===== config.mk =====
export PLATFORM = asap7
export DESIGN_NAME = mem_fill_arb_flat
export DESIGN_NICKNAME = d
export VERILOG_FILES = /design/src/rtl/mem_fill_arb_if.sv /design/src/rtl/mem_fill_arb.sv /design/src/flat_wrapper.sv
export SDC_FILE = /design/constraint.sdc
export NUM_CORES = 1
export LEC_CHECK = 0
export ABC_AREA = 0
export ABC_CLOCK_PERIOD_IN_PS = 220
export BUFFER_PORTS_ARGS = -buffer_cell BUFx2_ASAP7_75t_R
export CORE_UTILIZATION = 32
export CORNER = TC
export CTS_BUF_LIST = BUFx8_ASAP7_75t_R BUFx16f_ASAP7_75t_R
export DETAILED_ROUTE_END_ITERATION = 12
export PLACE_DENSITY = 0.61
export SETUP_SLACK_MARGIN = 5.0
export SYNTH_ARGS = -nofsm -noshare
export SYNTH_HDL_FRONTEND = slang
export SYNTH_SLANG_ARGS = --single-unit

===== constraint.sdc =====
# times in ps, capacitances in fF
create_clock -name clk -period 220 [get_ports clk]
set_clock_uncertainty 10 [all_clocks]
set_input_delay 11 -clock clk [delete_from_list [all_inputs] [get_ports clk]]
set_output_delay 11 -clock clk [all_outputs]
set_load 0.5 [all_outputs]

===== src/rtl/mem_fill_arb_if.sv =====
// rtl/mem_fill_arb_if.sv - cache-miss / memory-read / fill-port bundle for mem_fill_arb
interface mem_fill_arb_if;
    logic        i_miss;
    logic [15:0] i_addr;
    logic        d_miss;
    logic [15:0] d_addr;
    logic        mem_en;
    logic [15:0] mem_addr;
    logic        mem_data_valid;
    logic [15:0] mem_data_in;
    logic [15:0] fill_data;
    logic [2:0]  fill_word;
    logic        fill_we_i;
    logic        fill_we_d;
    logic        tag_we_i;
    logic        tag_we_d;
    logic        i_fill_done;
    logic        d_fill_done;
    logic        busy;

    modport master (
        input  i_miss, i_addr, d_miss, d_addr, mem_data_valid, mem_data_in,
        output mem_en, mem_addr, fill_data, fill_word, fill_we_i, fill_we_d,
               tag_we_i, tag_we_d, i_fill_done, d_fill_done, busy
    );

    modport slave (
        output i_miss, i_addr, d_miss, d_addr, mem_data_valid, mem_data_in,
        input  mem_en, mem_addr, fill_data, fill_word, fill_we_i, fill_we_d,
               tag_we_i, tag_we_d, i_fill_done, d_fill_done, busy
    );
endinterface


===== src/rtl/mem_fill_arb.sv =====
// rtl/mem_fill_arb.sv - I/D cache line-fill arbiter, 8 x 16-bit words per block
// Optional FILL_ARB_RR_EN: round-robin on simultaneous misses (default fixed D priority).
module mem_fill_arb (
    input  logic          clk,
    input  logic          rst,
    mem_fill_arb_if.master fill_bus
);
    typedef enum logic [1:0] {S_IDLE, S_FILL, S_DONE} state_t;

`ifdef FILL_ARB_RR_EN
    localparam logic RR_EN = 1'b1;
`else
    localparam logic RR_EN = 1'b0;
`endif

    state_t      r_state, w_state_nxt;
    logic        r_gnt, w_gnt_nxt;
    logic [11:0] r_blk, w_blk_nxt;
    logic [3:0]  r_iss, w_iss_nxt;
    logic [2:0]  r_rcv, w_rcv_nxt;
    logic        r_last, w_last_nxt;

    logic        w_prefer_d;
    logic        w_pick_d;
    logic        w_any_miss;
    logic        w_issue;
    logic        w_recv;
    logic        w_last_word;
    logic        w_done;

    // r_last holds the previous winner (1 = D); initial value I makes D the first preference
    assign w_prefer_d  = ~RR_EN | ~r_last;
    assign w_any_miss  = fill_bus.i_miss | fill_bus.d_miss;
    assign w_pick_d    = fill_bus.d_miss & (~fill_bus.i_miss | w_prefer_d);
    assign w_issue     = (r_state == S_FILL) & ~r_iss[3];
    assign w_recv      = (r_state == S_FILL) & fill_bus.mem_data_valid;
    assign w_last_word = w_recv & (r_rcv == 3'd7);
    assign w_done      = (r_state == S_DONE);

    always_ff @(posedge clk) begin
        if (rst) begin
            r_state <= S_IDLE;
            r_gnt   <= 1'b0;
            r_blk   <= '0;
            r_iss   <= '0;
            r_rcv   <= '0;
            r_last  <= 1'b0;
        end else begin
            r_state <= w_state_nxt;
            r_gnt   <= w_gnt_nxt;
            r_blk   <= w_blk_nxt;
            r_iss   <= w_iss_nxt;
            r_rcv   <= w_rcv_nxt;
            r_last  <= w_last_nxt;
        end
    end

    always_comb begin
        w_state_nxt = r_state;
        w_gnt_nxt   = r_gnt;
        w_blk_nxt   = r_blk;
        w_iss_nxt   = r_iss;
        w_rcv_nxt   = r_rcv;
        w_last_nxt  = r_last;
        case (r_state)
            S_IDLE: begin
                if (w_any_miss) begin
                    w_state_nxt = S_FILL;
                    w_gnt_nxt   = w_pick_d;
                    w_blk_nxt   = w_pick_d ? fill_bus.d_addr[15:4] : fill_bus.i_addr[15:4];
                    w_iss_nxt   = '0;
                    w_rcv_nxt   = '0;
                    w_last_nxt  = w_pick_d;
                end
            end
            S_FILL: begin
                if (w_issue) begin
                    w_iss_nxt = r_iss + 4'd1;
                end
                if (w_recv) begin
                    w_rcv_nxt = r_rcv + 3'd1;
                    if (r_rcv == 3'd7) begin
                        w_state_nxt = S_DONE;
                    end
                end
            end
            S_DONE: begin
                w_state_nxt = S_IDLE;
            end
            default: begin
                w_state_nxt = S_IDLE;
            end
        endcase
    end

    // every data output is forced to zero unless its enable is active
    assign fill_bus.mem_en      = w_issue;
    assign fill_bus.mem_addr    = w_issue ? {r_blk, r_iss[2:0], 1'b0} : 16'd0;
    assign fill_bus.fill_data   = w_recv ? fill_bus.mem_data_in : 16'd0;
    assign fill_bus.fill_word   = w_recv ? r_rcv : 3'd0;
    assign fill_bus.fill_we_i   = w_recv & ~r_gnt;
    assign fill_bus.fill_we_d   = w_recv & r_gnt;
    assign fill_bus.tag_we_i    = w_last_word & ~r_gnt;
    assign fill_bus.tag_we_d    = w_last_word & r_gnt;
    assign fill_bus.i_fill_done = w_done & ~r_gnt;
    assign fill_bus.d_fill_done = w_done & r_gnt;
    assign fill_bus.busy        = (r_state != S_IDLE);
endmodule


===== src/flat_wrapper.sv =====
// flat-port wrapper written by rule: the top's interface ports become plain ports
module mem_fill_arb_flat 
  (clk, rst, fill_bus_i_miss, fill_bus_i_addr, fill_bus_d_miss, fill_bus_d_addr, fill_bus_mem_data_valid, fill_bus_mem_data_in, fill_bus_mem_en, fill_bus_mem_addr, fill_bus_fill_data, fill_bus_fill_word, fill_bus_fill_we_i, fill_bus_fill_we_d, fill_bus_tag_we_i, fill_bus_tag_we_d, fill_bus_i_fill_done, fill_bus_d_fill_done, fill_bus_busy);
  mem_fill_arb_if fill_bus_i ();
  input  logic clk;
  input  logic rst;
  input wire logic [$bits(fill_bus_i.i_miss)-1:0] fill_bus_i_miss;
  input wire logic [$bits(fill_bus_i.i_addr)-1:0] fill_bus_i_addr;
  input wire logic [$bits(fill_bus_i.d_miss)-1:0] fill_bus_d_miss;
  input wire logic [$bits(fill_bus_i.d_addr)-1:0] fill_bus_d_addr;
  input wire logic [$bits(fill_bus_i.mem_data_valid)-1:0] fill_bus_mem_data_valid;
  input wire logic [$bits(fill_bus_i.mem_data_in)-1:0] fill_bus_mem_data_in;
  output wire logic [$bits(fill_bus_i.mem_en)-1:0] fill_bus_mem_en;
  output wire logic [$bits(fill_bus_i.mem_addr)-1:0] fill_bus_mem_addr;
  output wire logic [$bits(fill_bus_i.fill_data)-1:0] fill_bus_fill_data;
  output wire logic [$bits(fill_bus_i.fill_word)-1:0] fill_bus_fill_word;
  output wire logic [$bits(fill_bus_i.fill_we_i)-1:0] fill_bus_fill_we_i;
  output wire logic [$bits(fill_bus_i.fill_we_d)-1:0] fill_bus_fill_we_d;
  output wire logic [$bits(fill_bus_i.tag_we_i)-1:0] fill_bus_tag_we_i;
  output wire logic [$bits(fill_bus_i.tag_we_d)-1:0] fill_bus_tag_we_d;
  output wire logic [$bits(fill_bus_i.i_fill_done)-1:0] fill_bus_i_fill_done;
  output wire logic [$bits(fill_bus_i.d_fill_done)-1:0] fill_bus_d_fill_done;
  output wire logic [$bits(fill_bus_i.busy)-1:0] fill_bus_busy;
  assign fill_bus_i.i_miss = fill_bus_i_miss;
  assign fill_bus_i.i_addr = fill_bus_i_addr;
  assign fill_bus_i.d_miss = fill_bus_d_miss;
  assign fill_bus_i.d_addr = fill_bus_d_addr;
  assign fill_bus_i.mem_data_valid = fill_bus_mem_data_valid;
  assign fill_bus_i.mem_data_in = fill_bus_mem_data_in;
  assign fill_bus_mem_en = fill_bus_i.mem_en;
  assign fill_bus_mem_addr = fill_bus_i.mem_addr;
  assign fill_bus_fill_data = fill_bus_i.fill_data;
  assign fill_bus_fill_word = fill_bus_i.fill_word;
  assign fill_bus_fill_we_i = fill_bus_i.fill_we_i;
  assign fill_bus_fill_we_d = fill_bus_i.fill_we_d;
  assign fill_bus_tag_we_i = fill_bus_i.tag_we_i;
  assign fill_bus_tag_we_d = fill_bus_i.tag_we_d;
  assign fill_bus_i_fill_done = fill_bus_i.i_fill_done;
  assign fill_bus_d_fill_done = fill_bus_i.d_fill_done;
  assign fill_bus_busy = fill_bus_i.busy;
  mem_fill_arb u_core (.clk(clk), .rst(rst), .fill_bus(fill_bus_i));
endmodule

==> impl_results.md, run 1 <==
- Outcome: finished with violations
- Failing checks: setup timing
- Power per cell area: 10200 nW/µm²
- Post-route cell area: 34.9 µm²
- Endpoints failing setup: 56
- Dpl cell area: 29.0 µm²
- Pre-Repair DR Iteration Count: 2
- Total CTS buffers: 3
- Final Hold Viols: 0
- Fin crit share: 111%
- FF/Latch Area: between 6 and 7 µm²
- Post-synth top area share: 30.2%
- I/O Pins: 96
- WP data arrival: approximately 220 ps
- Final Critical Period: roughly 240 ps
- Yosys top cell by area: DFFHQNx1
- Netlist Area Pre-Place: around 21 µm²
- Total Power: roughly 360 µW
- Crit path capture: fill_bus_mem_addr[13]
- Worst Path Required: about 200 ps
- FF-to-FF End: u_core.r_blk[5]
- Diode count: 0
- Total Routing Usage GR: slightly below 7%
- H-tree levels: 1
- Reg-to-reg startpoint: u_core.r_state[0]
- Worst hold path class: in -> reg
- Number of port buffers: 86
- Slew margin rel.: 77.3%
- Final nets: approximately 350
- Fill cell count: 324
- Share of layout cells above drive strength 1: about two thirds
- WL per Instance: about 1.6 µm
- Clk root buf: BUFx8
- Final Wtd Congestion: ~0.52
- Sequential area share after synthesis: 30.2%
- Initial Util: approximately 33%
- Clock transition at path regs: 17 ps
- Crit Path Max Fanout: 5
- Yosys cell types: 25
- Row count: 29
- Pin count of the biggest net entering global routing: 26
- HPWL after DPL: approximately 390 µm
- CORE AREA: 63.4 µm²
- DRT antenna net count: 0
- Cells after Synth: between 150 and 200
- Final WL: approximately 560 µm
- Setup WS post-layout: -24.6 ps
- Worst hold margin: ~4 ps
- Clock Tree Buf Depth: 2
- Syn_nets: 226
- FMAX: about 4000 MHz
- Reg-to-reg slack, setup: -7 ps
- RSZ-0062 raised after global routing: true
- Chip width: 10.1 µm
- DR iter-0 viols: 8
- Vias: just over 2k
- Critical path startpoint: u_core.r_state[1]
- First-pass GRT wire length: about 900 µm
- Max-cap check violation count: 0
- Worst-Skew Late Latency: roughly 45 ps
- #FFs+latches synth: 22
- Post-DR vias/cell: between 5 and 6
- Synth warn: 1
- R2R depth: 5
- Top cells by area, synth: DFFHQNx1 30%, AOI211x1 12%, AND2x2 8.6%
- Setup Crit Path Kind: reg -> out
- Worst vdd ir: approximately 3.4 mV
- Die footprint: roughly 100 µm²
- CTS tree: done
- Avg Inst Size Synth: between 0.1 and 0.15 µm²
- Worst Setup End Kind: output pin
- Number of global-route vias before repair: ~2k
- Final Max Slew Viols: 0
- Area Growth Syn to Fin: 64.4%
- Clock sinks: 22
- Die Height: ~10 µm
- Worst slew pin tran: 72.7 ps
- Leak Pwr: 34.5 nW
- DRC: 0
- Total gr overflow: 0
- Multi-input gate area: ~14 µm²
- Nature of the critical path startpoint: flop
report_power, final:
part | internal (mW) | leakage, nW | switching, mW
registers | 0.130 | 5.05 | 0.00861
logic | 0.0665 | 28.5 | 0.0504
clock network | 0.0617 | 0.955 | 0.0394
total | 0.258 | 34.5 | 0.0985
repair_timing:
item                                   in CTS  in global routing
gates resized for setup                    59                  7
setup buffers                               8                  2
gates cloned                                5                  0
hold buffers                               26                  0
endpoints found under the hold margin      15                  0
pin swaps                                  10                  3
setup endpoints to repair                  55                 62
worst min-delay path by stage:
stage	startpoint	endpoint	slack, ps	depth (start not counted)
finish	rst	u_core.r_state[1]	4	4
global route	rst	u_core.r_state[0]	6	4
CTS	rst	u_core.r_state[0]	4	4
detailed placement	fill_bus_mem_data_valid	u_core.r_state[1]	32	2
global placement	fill_bus_mem_data_valid	u_core.r_state[1]	31	2
floorplan	fill_bus_mem_data_valid	u_core.r_state[1]	3	1
per-stage QoR:
stage	std cells	setup TNS (ps)	setup WS, ps	utilization, %
6_report	358	-745	-24.6	55.1
5_1_grt	358	-1091	-29.1	55.1
4_1_cts	358	-930	-22.9	54.7
3_5_place_dp	315	-187	-7.88	45.7
3_3_place_gp	315	-138	-6.92	45.7
2_1_floorplan	173	0	6.16	-
flip-flops by register name, summed over array words and instances (netlist names):
signal          count
u_core.r_blk       12
u_core.r_gnt        1
u_core.r_iss        4
u_core.r_rcv        3
u_core.r_state      2
layer usage:
layer | vias to the layer above | GRT usage (%) | part of all wire (%) | wire [µm]
M1 | 830 | - | - | -
M2 | 1055 | 14.0 | 38 | 211
M3 | 125 | 13.4 | 44 | 250
M4 | 27 | 4.06 | 14 | 78
M5 | 0 | 2.24 | 3.9 | 22
M6 | 0 | 0 | 0 | 0
M7 | - | 0 | 0 | 0
cell families after synthesis:
| kind of cell | count (synthesis) | synth area share, % |
|---|---|---|
| AOI/OAI and AO/OA | 42 | 26.4 |
| other | 1 | 0.206 |
| and+or+nand+nor | 74 | 31.7 |
| DFF | 22 | 30.2 |
| buffers and inverters | 34 | 11.5 |
cell usage after synthesis:
master    number
NAND2x2        1
OA21x2         3
AO21x1         2
INVx1         17
OR3x1          6
OAI21x1        5
OA211x2       14
BUFx6f         5
OR2x2          2
AOI21x1        3
AOI211x1      14
INVx3          1
NOR2x2         2
NOR3x1         1
AND3x1         6
BUFx4f         1
AND4x1         1
NOR2x1        18
TIELOx1        1
AND2x2        21
AO32x1         1
DFFHQNx1      22
BUFx2          7
NAND2x1       16
BUFx3          3
critical path: stages (launching register included):
cell and delay, ps:
DFFHQNx2 63, INVx2 10, OR3x2 45, BUFx6f 28, NOR2x1 12, BUFx3 18
placed cells by master, fill, tap and decap left out, types with 3 or more instances in the layout:
master and count:
AND2x2 15, OAI21x1 5, DFFHQNx1 20, BUFx3 37, NOR2x1 11, NAND2x1 15, BUFx6f 13, OR3x1 5
OA21x2 3, AOI211x1 14, AND2x4 6, INVx1 15, AOI21x1 3, AND3x1 5, BUFx2 85, OA211x2 14
NOR2x2 10, BUFx8 4
final cells by class:
class	count	share of cell area [%]
clock buffers	4	2.00
repair buffers	135	32.4
tie cells	1	0.125
inverters	18	2.42
well taps	58	4.84
multi-input cells	120	39.7
flip-flops and latches	22	18.5
Note: power is estimated with default switching activity, not from simulation.
==> run 2: changes to the inputs <==
CORE_ASPECT_RATIO = 1.2   (was default)
PLACE_DENSITY = default   (was 0.61)
PLACE_DENSITY_LB_ADDON = 0.12   (was default)
RECOVER_POWER = 25   (was default)
==> run 2 against run 1 <==
The run still ends with setup timing unresolved. Flip-flop and latch count unchanged. Die area up 0.12%. Global-route usage down 0.070 points. Critical endpoint is now fill_bus_mem_addr[12]. Highest routed layer unchanged.
==> impl_results.md, run 2 (synthesized netlist as in run 1, its figures left out) <==
- Total CTS buffers: 3 (unchanged)
- Pre-Repair DR Iteration Count: 2 (unchanged)
- Fin crit share: 112% (was 111%)
- Psw: 95.1 µW (was 98.5 µW)
- Final Wtd Congestion: 0.543 (was 0.518)
- Nature of the critical path startpoint: flop (unchanged)
- Final Critical Period: 246 ps (was 245 ps)
- Commonest non-fill, non-tap cell in the layout: BUFx2 (unchanged)
- Regs by FF count: u_core.r_blk (12), u_core.r_iss (4), u_core.r_rcv (3) (unchanged)
- Crit Path Max Fanout: 7 (was 5)
- CP max stage delay: 57 ps (was 63 ps)
- WL per Instance: 1.57 µm (about the same)
- Slowest CP cell: DFFHQNx1 (was DFFHQNx2)
- Logic pwr share: 32.9% (was 32.8%)
- Pin count of the biggest net entering global routing: 26 (unchanged)
- Final Hold Viols: 0 (unchanged)
- Worst Path Required: 199 ps (about the same)
- DRT antenna net count: 0 (unchanged)
- Sequential power share: 38.9% (about the same)
- Row count: 32 (was 29)
- WP data arrival: 225 ps (was 224 ps)
- Fin util: 54.4% (was 55.1%)
- Power per cell area: 10200 nW/µm² (about the same)
- Failing checks: setup timing (unchanged)
- First-pass GRT wire length: 918 µm (was 908 µm)
- Total Routing Usage GR: 6.82% (was 6.89%)
- Final Max Slew Viols: 0 (unchanged)
- Worst vdd ir: 3.68 mV (was 3.36 mV)
- Number of port buffers: 86 (unchanged)
- Endpoints failing setup: 59 (was 56)
- Number of global-route vias before repair: 1979 (was 2000)
- HPWL after DPL: 403 µm (was 386 µm)
- Slew margin rel.: 77.8% (was 77.3%)
- Cells along the critical path: BUFx6f -> OR3x2 -> BUFx6f -> NOR2x1 -> BUFx3 (was INVx2 -> OR3x2 -> BUFx6f -> NOR2x1 -> BUFx3)
- Post-route cell area: 34.8 µm² (was 34.9 µm²)
- Dpl cell area: 29.0 µm² (about the same)
- CORE AREA: 63.9 µm² (was 63.4 µm²)
- Clock transition at path regs: 16 ps (was 17 ps)
- DR iter-0 viols: 25 (was 8)
- Worst Setup End Kind: output pin (unchanged)
- Post-DR vias/cell: 5.53 (was 5.69)
- Worst-Skew Late Latency: 45 ps (about the same)
- Setup WS post-layout: -25.5 ps (was -24.6 ps)
- Chip width: 9.44 µm (was 10.1 µm)
- FMAX: 4070 MHz (was 4090 MHz)
- Worst hold margin: 12.1 ps (was 4.00 ps)
- Most frequent cells in the layout: 92 x BUFx2, 29 x BUFx3, 21 x DFFHQNx1 (was 85 x BUFx2, 37 x BUFx3, 20 x DFFHQNx1)
- Worst path most repeated cell: BUFx6f
- Total gr overflow: 0 (unchanged)
- Net Sw Frac: 26.9% (was 27.6%)
- Max-cap check violation count: 0 (unchanged)
- Total Power: 353 µW (was 357 µW)
- Initial Util: 33.2% (was 33.5%)
- RSZ-0062 raised after global routing: true (unchanged)
- Worst slew pin tran: 71.2 ps (was 72.7 ps)
- Outcome: finished with violations (unchanged)
- Area Growth Syn to Fin: 63.7% (was 64.4%)
- Final nets: 353 (was 354)
- Biggest register: u_core.r_blk (unchanged)
- Worst hold path class: in -> reg (unchanged)
- Clk pwr share: 28.2% (was 28.3%)
- Die Height: 10.9 µm (was 10.1 µm)
- Clk root buf: BUFx8 (unchanged)
- Diode count: 0 (unchanged)
- Final WL: 569 µm (was 562 µm)
- Cell-internal power: 258 µW (about the same)
- Clock Tree Buf Depth: 2 (unchanged)
- Setup TNS: -998 ps (was -745 ps)
- CTS tree: done (unchanged)
- Setup Crit Path Kind: reg -> out (unchanged)
- Clock sinks: 22 (unchanged)
- Share of layout cells above drive strength 1: 64.9% (was 67.3%)
- Max FFs per register: 12 (unchanged)
- DRC: 0 (unchanged)
- Vias: 2007 (was 2037)
- I/O Pins: 96 (unchanged)
- H-tree levels: 1 (unchanged)
- Die footprint: 103 µm² (about the same)
- Leak Pwr: 33.8 nW (was 34.5 nW)
-- run 2: final timing paths --
kind | startpoint | to | slack (ps) | cells past startpoint
min | rst | u_core.r_state[0] | 12 | 4
max | u_core.r_state[0] | fill_bus_mem_addr[12] | -26 | 5
min reg2reg | u_core.r_blk[11] | u_core.r_blk[11] | 51 | 1
max reg2reg | u_core.r_state[0] | u_core.r_blk[11] | -17 | 7
-- run 2: critical path: cells and delay by family (launching register included) --
family                 cells  cell delay, ps
buffers and inverters      3              66
flip-flops                 1              57
AND/OR/NAND/NOR            2              53
-- run 2: per-layer routing --
layer  wire length [µm]  global-route usage (%)
M7                    0                       0
M6                    0                       0
M5                   36                    2.98
M4                   47                    2.80
M3                  268                    13.5
M2                  216                    14.0
-- run 2: final cells by class --
| type | instances | area (µm²) |
|---|---|---|
| inverters | 18 | 0.831 |
| well taps | 64 | 1.87 |
| tie cells | 1 | 0.0437 |
| multi-input cells | 120 | 13.6 |
| flip-flops and latches | 22 | 6.43 |
| clock buffers | 4 | 0.700 |
| repair buffers | 134 | 11.3 |
| fillers | 356 | 29.1 |
-- run 2: stage by stage --
stage	worst slack, ps	cells
floorplan	6.16	173
global placement	-4.43	320
detailed placement	-2.71	320
CTS	-25.8	362
global route	-30.7	363
finish	-25.5	363
-- run 2: timing repair --
| action | 4_1_cts | 5_1_grt |
|---|---|---|
| pin swaps | 9 | 5 |
| gates cloned | 5 | 0 |
| endpoints found under the hold margin | 15 | 0 |
| setup buffers | 7 | 1 |
| hold buffers | 27 | 0 |
| setup endpoints to repair | 54 | 61 |
| gates resized for setup | 45 | 6 |
-- run 2: power groups by stage --
stage | clock [mW] | sequential, mW | combinational (mW)
2_1_floorplan | 0 | 0.141 | 0.0615
3_3_place_gp | 0 | 0.141 | 0.0888
3_5_place_dp | 0 | 0.141 | 0.0888
4_1_cts | 0.101 | 0.137 | 0.114
5_1_grt | 0.104 | 0.138 | 0.122
6_report | 0.0997 | 0.137 | 0.116
